--- config.mk ---
export PLATFORM = asap7
export DESIGN_NAME = commit_ctrl
export DESIGN_NICKNAME = d
export VERILOG_FILES = /design/src/rtl/commit_ctrl.sv
export SDC_FILE = /design/constraint.sdc
export NUM_CORES = 1
export LEC_CHECK = 0
export ABC_AREA = 1
export BUFFER_PORTS_ARGS = -buffer_cell BUFx2_ASAP7_75t_R
export CAP_MARGIN = 20
export CORE_MARGIN = 2.5
export CORE_UTILIZATION = 51
export CORNER = WC
export DETAILED_ROUTE_END_ITERATION = 12
export GPL_TIMING_DRIVEN = 0
export PLACE_DENSITY = 0.76
export SLEW_MARGIN = 20
export SYNTH_ARGS = -nofsm -noshare
export SYNTH_HDL_FRONTEND = slang
export SYNTH_SLANG_ARGS = --single-unit
--- constraint.sdc ---
# times in ps, capacitances in fF
create_clock -name clk -period 1060 [get_ports clk]
set_input_delay 318 -clock clk [delete_from_list [all_inputs] [get_ports clk]]
set_output_delay 318 -clock clk [all_outputs]
set_load 2 [all_outputs]
--- src/rtl/commit_ctrl.sv ---
// In-order commit sequencer: retires the ROB head into the register file, runs the
// store-commit handshake with the LSB, raises misbranch flushes and latches halt.
module commit_ctrl #(
   parameter int DATA_W     = 32,
   parameter int REG_TAG_W  = 5,
   parameter int ROB_TAG_W  = 4,
   parameter int ADDR_W     = 32,
   parameter int FLUSH_HOLD = 1
) (
   input  logic                 clk,
   input  logic                 rst,
   input  logic                 rdy,
   input  logic                 in_rob_head_valid,
   input  logic                 in_rob_head_ready,
   input  logic [ROB_TAG_W-1:0] in_rob_head_tag,
   input  logic [REG_TAG_W-1:0] in_rob_head_rd,
   input  logic [DATA_W-1:0]    in_rob_head_value,
   input  logic [1:0]           in_rob_head_type,
   input  logic                 in_rob_head_mispredict,
   input  logic [ADDR_W-1:0]    in_rob_head_target,
   input  logic                 in_lsb_store_done,
   output logic                 out_rob_pop,
   output logic [REG_TAG_W-1:0] out_reg_index,
   output logic [DATA_W-1:0]    out_reg_value,
   output logic [ROB_TAG_W-1:0] out_reg_reorder,
   output logic                 out_misbranch,
   output logic [ADDR_W-1:0]    out_fetch_pc,
   output logic                 out_lsb_store_commit,
   output logic [ROB_TAG_W-1:0] out_lsb_store_tag,
   output logic                 out_halt,
   output logic [31:0]          out_commit_count
);

   // state      | meaning
   // S_RUN      | inspect ROB head, retire when ready
   // S_WAIT_ST  | store handed to LSB, waiting for store_done to pop
   // S_FLUSH    | misbranch pending/flush hold; ROB ignored
   // S_HALTED   | terminal until reset
   typedef enum logic [1:0] {S_RUN, S_WAIT_ST, S_FLUSH, S_HALTED} state_t;

   localparam logic [1:0] T_REG    = 2'd0;
   localparam logic [1:0] T_BRANCH = 2'd1;
   localparam logic [1:0] T_STORE  = 2'd2;
   localparam logic [1:0] T_HALT   = 2'd3;

   // Hold counter starts one above FLUSH_HOLD so the first FLUSH cycle
   // leaves room for the rd write before the misbranch pulse.
   localparam logic [4:0] HOLD_TOP = 5'(FLUSH_HOLD + 1);

   state_t              state_q, state_d;
   logic [4:0]          hold_q, hold_d;
   logic [ADDR_W-1:0]   target_q, target_d;
   logic                pop, wr_en, mb_set, sc_set, halt_set, cnt_inc;

   always_comb begin
      state_d  = state_q;
      hold_d   = hold_q;
      target_d = target_q;
      pop      = 1'b0;
      wr_en    = 1'b0;
      mb_set   = 1'b0;
      sc_set   = 1'b0;
      halt_set = 1'b0;
      cnt_inc  = 1'b0;
      if (rdy) begin
         case (state_q)
            S_RUN: begin
               if (in_rob_head_valid && in_rob_head_ready) begin
                  case (in_rob_head_type)
                     T_REG: begin
                        pop     = 1'b1;
                        wr_en   = 1'b1;
                        cnt_inc = 1'b1;
                     end
                     T_BRANCH: begin
                        pop     = 1'b1;
                        wr_en   = 1'b1;
                        cnt_inc = 1'b1;
                        if (in_rob_head_mispredict) begin
                           state_d  = S_FLUSH;
                           hold_d   = HOLD_TOP;
                           target_d = in_rob_head_target;
                        end
                     end
                     T_STORE: begin
                        sc_set  = 1'b1;
                        state_d = S_WAIT_ST;
                     end
                     default: begin
                        pop      = 1'b1;
                        cnt_inc  = 1'b1;
                        halt_set = 1'b1;
                        state_d  = S_HALTED;
                     end
                  endcase
               end
            end
            S_WAIT_ST: begin
               if (in_lsb_store_done) begin
                  pop     = 1'b1;
                  cnt_inc = 1'b1;
                  state_d = S_RUN;
               end
            end
            S_FLUSH: begin
               mb_set = (hold_q == HOLD_TOP);
               if (hold_q == 5'd0) state_d = S_RUN;
               else                hold_d  = hold_q - 5'd1;
            end
            default: ;
         endcase
      end
   end

   assign out_rob_pop = pop & ~rst;

   always_ff @(posedge clk) begin
      if (rst) begin
         state_q              <= S_RUN;
         hold_q               <= '0;
         target_q             <= '0;
         out_reg_index        <= '0;
         out_reg_value        <= '0;
         out_reg_reorder      <= '0;
         out_misbranch        <= 1'b0;
         out_fetch_pc         <= '0;
         out_lsb_store_commit <= 1'b0;
         out_lsb_store_tag    <= '0;
         out_halt             <= 1'b0;
         out_commit_count     <= '0;
      end else if (rdy) begin
         state_q              <= state_d;
         hold_q               <= hold_d;
         target_q             <= target_d;
         out_reg_index        <= wr_en ? in_rob_head_rd    : '0;
         out_reg_value        <= wr_en ? in_rob_head_value : '0;
         out_reg_reorder      <= wr_en ? in_rob_head_tag   : '0;
         out_misbranch        <= mb_set;
         out_fetch_pc         <= mb_set ? target_q : '0;
         out_lsb_store_commit <= sc_set;
         if (sc_set)   out_lsb_store_tag <= in_rob_head_tag;
         if (halt_set) out_halt          <= 1'b1;
         if (cnt_inc)  out_commit_count  <= out_commit_count + 32'd1;
      end
   end

endmodule
### Word-level counts from Yosys, hierarchy flattened

Index checks and enable logic that the tools add are counted.

| storage, ports and cells | value |
|---|---|
| flip-flop bits (word level) | 151 |
| input port bits | 82 |
| output and inout port bits | 113 |
| word-level logic and storage cells | 77 |

| operators by class | value |
|---|---|
| add/subtract/negate cells | 2 |
| eq/ne operators | 13 |
| multiplexer cells | 34 |
| bitwise gates (word level) | 2 |
| reductions and logical operators | 14 |

Operators by type and width:

| operator | number |
|---|---|
| two-way mux 32 bit | 2 |
| adder 32 x 1 -> 32 bit, second input constant | 1 |
| two-way mux 5 bit | 5 |
| two-way mux 1 bit | 18 |
| != test 2 bit, second input constant | 7 |
| one-hot mux 2 bit (3 select lines) | 2 |
| one-hot mux 5 bit (2 select lines) | 1 |
| two-way mux 2 bit | 4 |
| AND reduction 7 bit | 1 |
| AND reduction 2 bit | 3 |
| AND reduction 6 bit | 1 |
| == test 5 x 2 -> 1 bit, second input constant | 1 |
| zero test 5 bit | 1 |
| AND reduction 5 bit | 1 |
| subtractor 5 x 1 -> 5 bit, second input constant | 1 |
| == test 2 x 1 -> 1 bit, second input constant | 2 |
| == test 2 bit, second input constant | 2 |
| zero test 2 bit | 2 |
| two-way mux 4 bit | 1 |
| != test 3 bit, second input constant | 1 |
| nonzero test 3 bit | 1 |
| OR reduction 3 bit | 1 |
| one-hot mux 1 bit (2 select lines) | 1 |
| nonzero test 2 bit | 1 |
| 4 further kinds | 4 |

### Logic depth before layout (Yosys ltp)

Gate-level depths: netlist of the first run.

| logic depth | value |
|---|---|
| word-level depth | 7 |
| mapped depth | 10 |
| gate-level depth less buffers | 9 |

### Worst setup path after synthesis of the first run

Ideal clock, no wire load.

| timing | value |
|---|---|
| kind | input -> output |
| start | input in_rob_head_type[1] |
| end | output out_rob_pop |
| arrival | 545.8 ps |
| path slack | 196.2 ps |
| stages | 8 |
| buffers on the path | 2 |
| cells stage by stage | INVx1 NOR2x1 INVx1 NAND2x1 AOI21x1 BUFx4f BUFx3 AND2x2 |

| between the ends | value |
|---|---|
| word-level cells in the longest chain between the ends | 6 |

RTL lines:

| item | line | source |
|---|---|---|
| start, declared | 18 | `input logic [1:0] in_rob_head_type,` |
| == test 2 bit | 69 | `case (in_rob_head_type)` |
| two-way mux 1 bit | 69 |  |
| two-way mux 1 bit | 68 | `if (in_rob_head_valid && in_rob_head_ready) begin` |
| one-hot mux 1 bit (2 select lines) | 66 | `case (state_q)` |
| two-way mux 1 bit | 65 | `if (rdy) begin` |
| AND 1 bit | 115 | `assign out_rob_pop = pop & ~rst;` |
| end, declared | 22 | `output logic out_rob_pop,` |

No other way between the ends.

### Final worst setup path of the first run

Ends and elaborated chain as after synthesis.

==> impl_metrics.tcl, run 1 <==
set metrics [dict create \
    vias 8026 \
    slowest_cp_cell "BUFx3" \
    whs_endpoint "out_fetch_pc[19]" \
    report.final.slew_viol_count 0 \
    cts_buffers 17 \
    power_density_mw_per_mm2 2110 \
    cp_slowest_stage_delay_ps 60 \
    wire_length_of_the_first_global_routing_pass_um 3830 \
    dp_hpwl_um 2050 \
    fin_skew_ps 11.3 \
    clock_sink_count 151 \
    grt_pass1_vias 7348 \
    run_status "finished clean" \
    timing.reg2reg.setup_slack_ps 602 \
    layout_worst_path_cycle_share_pct 90.8 \
    setup_repair_after_global_routing_missed_its_margin "false" \
    num-nets-final 1239 \
    final-hold-violation-count 0 \
    max-cap-violations 0 \
    cts-root-buf "BUFx4" \
    combPwrFrac_pct 8.9 \
    num_rows 54 \
    hold_buffers 0 \
    top_level_ports 195 \
    post_route_cells_drive_above_1_share_pct 38.4 \
    drc_marker_count_from_the_first_detailed_route_iteration 148 \
    detail_route.wl_per_cell_um 1.98 \
    setup-violations-final 0 \
    gr-usage-all-layers_pct 7.68 \
    detail_route.vias_per_cell 6.28 \
    finalWorstSetupSlack_ps 97.5 \
    die_h_um 19.9 \
    design.die.area_sq_um 395 \
    ctsResizeCount 0 \
    tritoncts_clock_tree "done" \
    worst-path-max-fanout 10 \
    cp-start-kind "input pin" \
    pwr-share-seq_pct 46.9 \
    cts.repair_timing.setup_buffer_count 0 \
    power.total_uw 290 \
    dp_slack_ps 95.9 \
    holdCritPathClass "reg2reg" \
    cp_data_arrival_time_ps 645 \
    synth.avg_cell_area_sq_um 0.119 \
    holdCritStartpoint "out_fetch_pc[19]" \
    worstRegToRegCells 8 \
    route.antenna.remaining_nets 0 \
    final_period_minus_worst_setup_slack_ps 963 \
    initial_utilization_pct 52.3 \
    buffer_ports.inserted 193 \
    ys_warn_count 1 \
    grt_overflow 0 \
    layout-area-overhead-vs-synth_pct 21.5 \
    accumulated_negative_setup_slack_ps 0 \
    yosys_register_bits 151 \
    critPathKind "in2out" \
    reg2reg_from "state_q[0]" \
    largest_net_degree_at_the_start_of_global_routing 18 \
    share_clk_of_total_power_pct 44.2 \
    clock_tree.htree_level_count 4 \
    vdd_drop_max_mv 1.04 \
    clock_path_buffers 2 \
    critical_path.cell_chain "BUFx2 -> INVx1 -> NOR2x1 -> INVx1 -> NAND2x1 -> AOI21x1 -> BUFx4f -> BUFx3 -> AND2x2 -> BUFx2" \
    remaining_drc_errors 0 \
    min_delay_path_depth 3 \
    firstDrtPassIters 4 \
    globalplace.congestion 0.542 \
    synth_area_sq_um 113 \
    critPathLaunch "in_rob_head_type[1]" \
    num_antenna_cells 0 \
    clkLatencyLatePin_ps 129 \
    mostFrequentLayoutCells "BUFx2 (241), INVx1 (168), NAND2x1 (161), DFFHQNx1 (151), AND2x2 (76)" \
    synthCells 945 \
    route.final.wire_length_um 2530 \
    required_ps 742 \
    core_region_area_sq_um 216 \
    p_leak_nw 1890 \
    part_of_the_yosys_area_used_for_sequential_elements_pct 39.0 \
    setup.worst_path.end_class "output pin" \
    clk_transition_reported_paths_ps 27 \
    most_frequent_standard_cell_in_the_layout_excluding_fill_and_tap_cells "BUFx2" \
    timing.rr.end "out_commit_count[3]" \
    power.switching_fraction_pct 27.1 \
    power_switching_uw 78.7 \
    synthDistinctLibCells 24 \
    syn_nets 1027 \
    die_x_um 19.9 \
    power.internal_uw 209 \
    max-slew-margin-rel_pct 65.4 \
    max_freq_mhz 1040 \
    worstMarginPinSlew_ps 111 \
]
==> Yosys cell counts <==
master,number,area (sq um)
INVx1,168,7.35
NAND2x1,161,14.1
DFFHQNx1,151,44.0
AND2x2,76,6.65
NOR2x1,75,6.56
AOI21x1,55,6.42
BUFx2,48,3.50
AO32x1,41,4.78
OA211x2,33,3.85
BUFx3,32,2.80
OAI21x1,26,3.03
OA21x2,21,2.14
NAND3x1,16,2.57
AND3x1,14,1.22
NOR3x1,7,1.12
XOR2x2,5,0.802
AO21x1,4,0.350
BUFx6f,4,0.583
AND4x1,2,0.204
NAND2x2,2,0.292
AOI211x1,1,0.175
BUFx4f,1,0.117
INVx2,1,0.0583
NOR2x2,1,0.146
==> sequential cells by signal, summed over array words and instances, names as in the netlist, 4 cells and up <==
| register | flops |
|---|---|
| out_reg_value | 32 |
| out_commit_count | 32 |
| out_reg_reorder | 4 |
| target_q | 32 |
| out_reg_index | 5 |
| out_fetch_pc | 32 |
| hold_q | 5 |
| out_lsb_store_tag | 4 |
==> final cells by class <==
class                   count  area (sq um)
flip-flops and latches    151          44.0
clock buffers              18          3.57
clock inverters            14          3.50
multi-input cells         540          54.4
inverters                 169          7.41
well taps                 108          3.15
fillers                  1243          78.6
repair buffers            193          14.1
plain buffers              85          7.00
==> logic make-up after synthesis <==
logic type      after synthesis  synth area share (%)
simple gates                354                  29.1
flops                       151                  39.0
compound gates              181                  18.4
buf+inv                     254                  12.8
xor+xnor                      5                 0.711
==> layer usage <==
| metal | vias to the layer above | routed length (um) | GRT usage (%) |
|---|---|---|---|
| M6 | 0 | 0 | 0 |
| M1 | 3354 | - | - |
| M4 | 116 | 376 | 5.34 |
| M3 | 440 | 1060 | 13.8 |
| M5 | 0 | 161 | 3.02 |
| M2 | 4116 | 932 | 15.8 |
| M7 | - | 0 | 0 |
==> power by group through the flow <==
| stage | clock network, mW | logic, mW | registers [mW] |
|---|---|---|---|
| after floorplan | 0 | 0.0182 | 0.141 |
| after global placement | 0 | 0.0259 | 0.141 |
| after detailed placement | 0 | 0.0260 | 0.141 |
| after CTS | 0.129 | 0.0261 | 0.136 |
| after global routing | 0.134 | 0.0273 | 0.136 |
| final | 0.128 | 0.0259 | 0.136 |
==> critical path: cells and delay by family <==
kind                   cells  cell delay [ps]
and+or+nand+nor            3               84
buffers and inverters      6              220
AOI/OAI and AO/OA          1               21
==> worst max path at each step <==
| stage | to | slack (ps) | cells past startpoint |
|---|---|---|---|
| 6_report | out_rob_pop | 97 | 10 |
| 5_1_grt | out_rob_pop | 83 | 10 |
| 4_1_cts | out_rob_pop | 96 | 10 |
| 3_5_place_dp | out_rob_pop | 96 | 10 |
| 3_3_place_gp | out_rob_pop | 96 | 10 |
| 2_1_floorplan | out_rob_pop | 196 | 8 |
==> metrics by stage <==
| stage | hold slack, ps | std cells | instance area (sq um) | utilization (%) |
|---|---|---|---|---|
| floorplan | 92.3 | 945 | 113 | - |
| global placement | 97.1 | 1246 | 130 | 60.3 |
| detailed placement | 98.1 | 1246 | 130 | 60.3 |
| CTS | 98.5 | 1278 | 137 | 63.6 |
| global route | 99.3 | 1278 | 137 | 63.6 |
| finish | 97.4 | 1278 | 137 | 63.6 |
Note: power is estimated with default switching activity, not from simulation.
==> run 2, diff against run 1 <==
--- a/config.mk
+++ b/config.mk
@@ -11,9 +11,10 @@
 export CORE_MARGIN = 2.5
 export CORE_UTILIZATION = 51
 export CORNER = WC
+export CTS_CLUSTER_DIAMETER = 25
 export DETAILED_ROUTE_END_ITERATION = 12
 export GPL_TIMING_DRIVEN = 0
-export PLACE_DENSITY = 0.76
+export PLACE_DENSITY = 0.77
 export SLEW_MARGIN = 20
 export SYNTH_ARGS = -nofsm -noshare
 export SYNTH_HDL_FRONTEND = slang
==> run 2 against run 1 <==
Compared with the run above: via count hardly changed; sequential power hardly changed; register-to-register slack better by 4 ps; global-route usage is 0.051 points lower; final area is 0.84% lower; critical path depth stayed put; hold slack better by 0.12 ps; flip-flop and latch count stayed put; final cell count hardly changed; setup slack worse by 4.4 ps; fmax is 0.45% lower; clock power is 5% higher; largest cell class unchanged.
==> impl_metrics.tcl, run 2 (same netlist as run 1, synthesis figures left out) <==
set metrics [dict create \
    run_status "finished clean" \
    clk_transition_reported_paths_ps 24 \
    hold_buffers 0 \
    mostFrequentLayoutCells "BUFx2 (242), INVx1 (168), NAND2x1 (161), DFFHQNx1 (151), AND2x2 (76)" \
    clkLatencyLatePin_ps 124 \
    route.antenna.remaining_nets 0 \
    initial_utilization_pct 52.3 \
    p_leak_nw 1900 \
    cts.repair_timing.setup_buffer_count 0 \
    grt_overflow 0 \
    clock_sink_count 151 \
    post_route_cells_drive_above_1_share_pct 38.3 \
    globalplace.congestion 0.542 \
    cp_data_arrival_time_ps 649 \
    clock_path_buffers 2 \
    cts_buffers 17 \
    buffer_ports.inserted 193 \
    dp_hpwl_um 2040 \
    num_rows 54 \
    firstDrtPassIters 4 \
    layout_worst_path_cycle_share_pct 91.2 \
    largest_net_degree_at_the_start_of_global_routing 17 \
    required_ps 742 \
    vdd_drop_max_mv 1.12 \
    detail_route.wl_per_cell_um 1.97 \
    min_delay_path_depth 1 \
    detail_route.vias_per_cell 6.28 \
    max-slew-margin-rel_pct 65.7 \
    power_density_mw_per_mm2 2180 \
    layout-area-overhead-vs-synth_pct 20.5 \
    worstMarginPinSlew_ps 110 \
    accumulated_negative_setup_slack_ps 0 \
    cp-start-kind "input pin" \
    reg2reg_from "state_q[0]" \
    num_antenna_cells 0 \
    critPathLaunch "in_rob_head_type[1]" \
    worst-path-max-fanout 10 \
    setup_repair_after_global_routing_missed_its_margin "false" \
    drc_marker_count_from_the_first_detailed_route_iteration 174 \
    report.final.slew_viol_count 0 \
    most_frequent_standard_cell_in_the_layout_excluding_fill_and_tap_cells "BUFx2" \
    num-nets-final 1239 \
    final-hold-violation-count 0 \
    remaining_drc_errors 0 \
    die_h_um 19.9 \
    cts-root-buf "BUFx4" \
    top_level_ports 195 \
    route.final.wire_length_um 2510 \
    holdCritPathClass "reg2reg" \
    ctsResizeCount 0 \
    design.die.area_sq_um 395 \
    setup-violations-final 0 \
    gr-usage-all-layers_pct 7.62 \
    max_freq_mhz 1030 \
    vias 8025 \
    critPathKind "in2out" \
    grt_pass1_vias 7409 \
    holdCritStartpoint "out_commit_count[1]" \
    max-cap-violations 0 \
    clock_tree.htree_level_count 4 \
    core_region_area_sq_um 216 \
    fin_skew_ps 8.82 \
    die_x_um 19.9 \
    wire_length_of_the_first_global_routing_pass_um 3820 \
    power.total_uw 297 \
    setup.worst_path.end_class "output pin" \
    final_period_minus_worst_setup_slack_ps 967 \
    tritoncts_clock_tree "done" \
    worstRegToRegCells 9 \
]
[run 2: cell count changes in the layout (fill, tap and decap cells not counted), sizes merged]
cell     previous run  this run
INV               174       178
BUF               296       299
CKINVDC             9         1
[run 2: area by class of cell]
type	count	area [sq um]
fillers	1221	79.8
multi-input cells	540	54.4
flip-flops and latches	151	44.0
repair buffers	193	14.1
inverters	169	7.41
plain buffers	85	7.00
clock buffers	21	4.75
well taps	108	3.15
clock inverters	10	1.17
[run 2: where the power goes]
part	switching (mW)	internal [mW]
logic	0.0141	0.0105
clock network	0.0553	0.0792
registers	0.000758	0.135
total	0.0702	0.225
[run 2: worst max-delay path: stages]
cell     delay (ps)
BUFx2            33
INVx1            27
NOR2x1           23
INVx1            24
NAND2x1          19
AOI21x1          23
BUFx4f           46
BUFx3            59
AND2x2           42
BUFx2            31
[run 2: final timing paths]
kind | end | slack [ps]
max | out_rob_pop | 93
min | out_commit_count[1] | 98
max reg2reg | out_commit_count[21] | 606
min reg2reg | out_commit_count[1] | 98
[run 2: routing by layer]
metal / up-vias / global-route usage (%) / wire [um]
M1: 3353 / - / -
M2: 4121 / 15.7 / 911
M3: 422 / 14.0 / 1070
M4: 127 / 4.79 / 352
M5: 2 / 3.18 / 175
M6: 0 / 0 / 0
M7: - / 0 / 0
[run 2: per-stage QoR]
stage / hold slack (ps) / util, % / instances / area, sq um / setup WS, ps
6_report: 97.5 / 63.0 / 1277 / 136 / 93.1
5_1_grt: 99.0 / 63.0 / 1277 / 136 / 79.2
4_1_cts: 98.8 / 63.0 / 1277 / 136 / 89.4
3_5_place_dp: 98.2 / 60.3 / 1246 / 130 / 89.8
3_3_place_gp: 96.8 / 60.3 / 1246 / 130 / 92.3
2_1_floorplan: 92.3 / - / 945 / 113 / 196
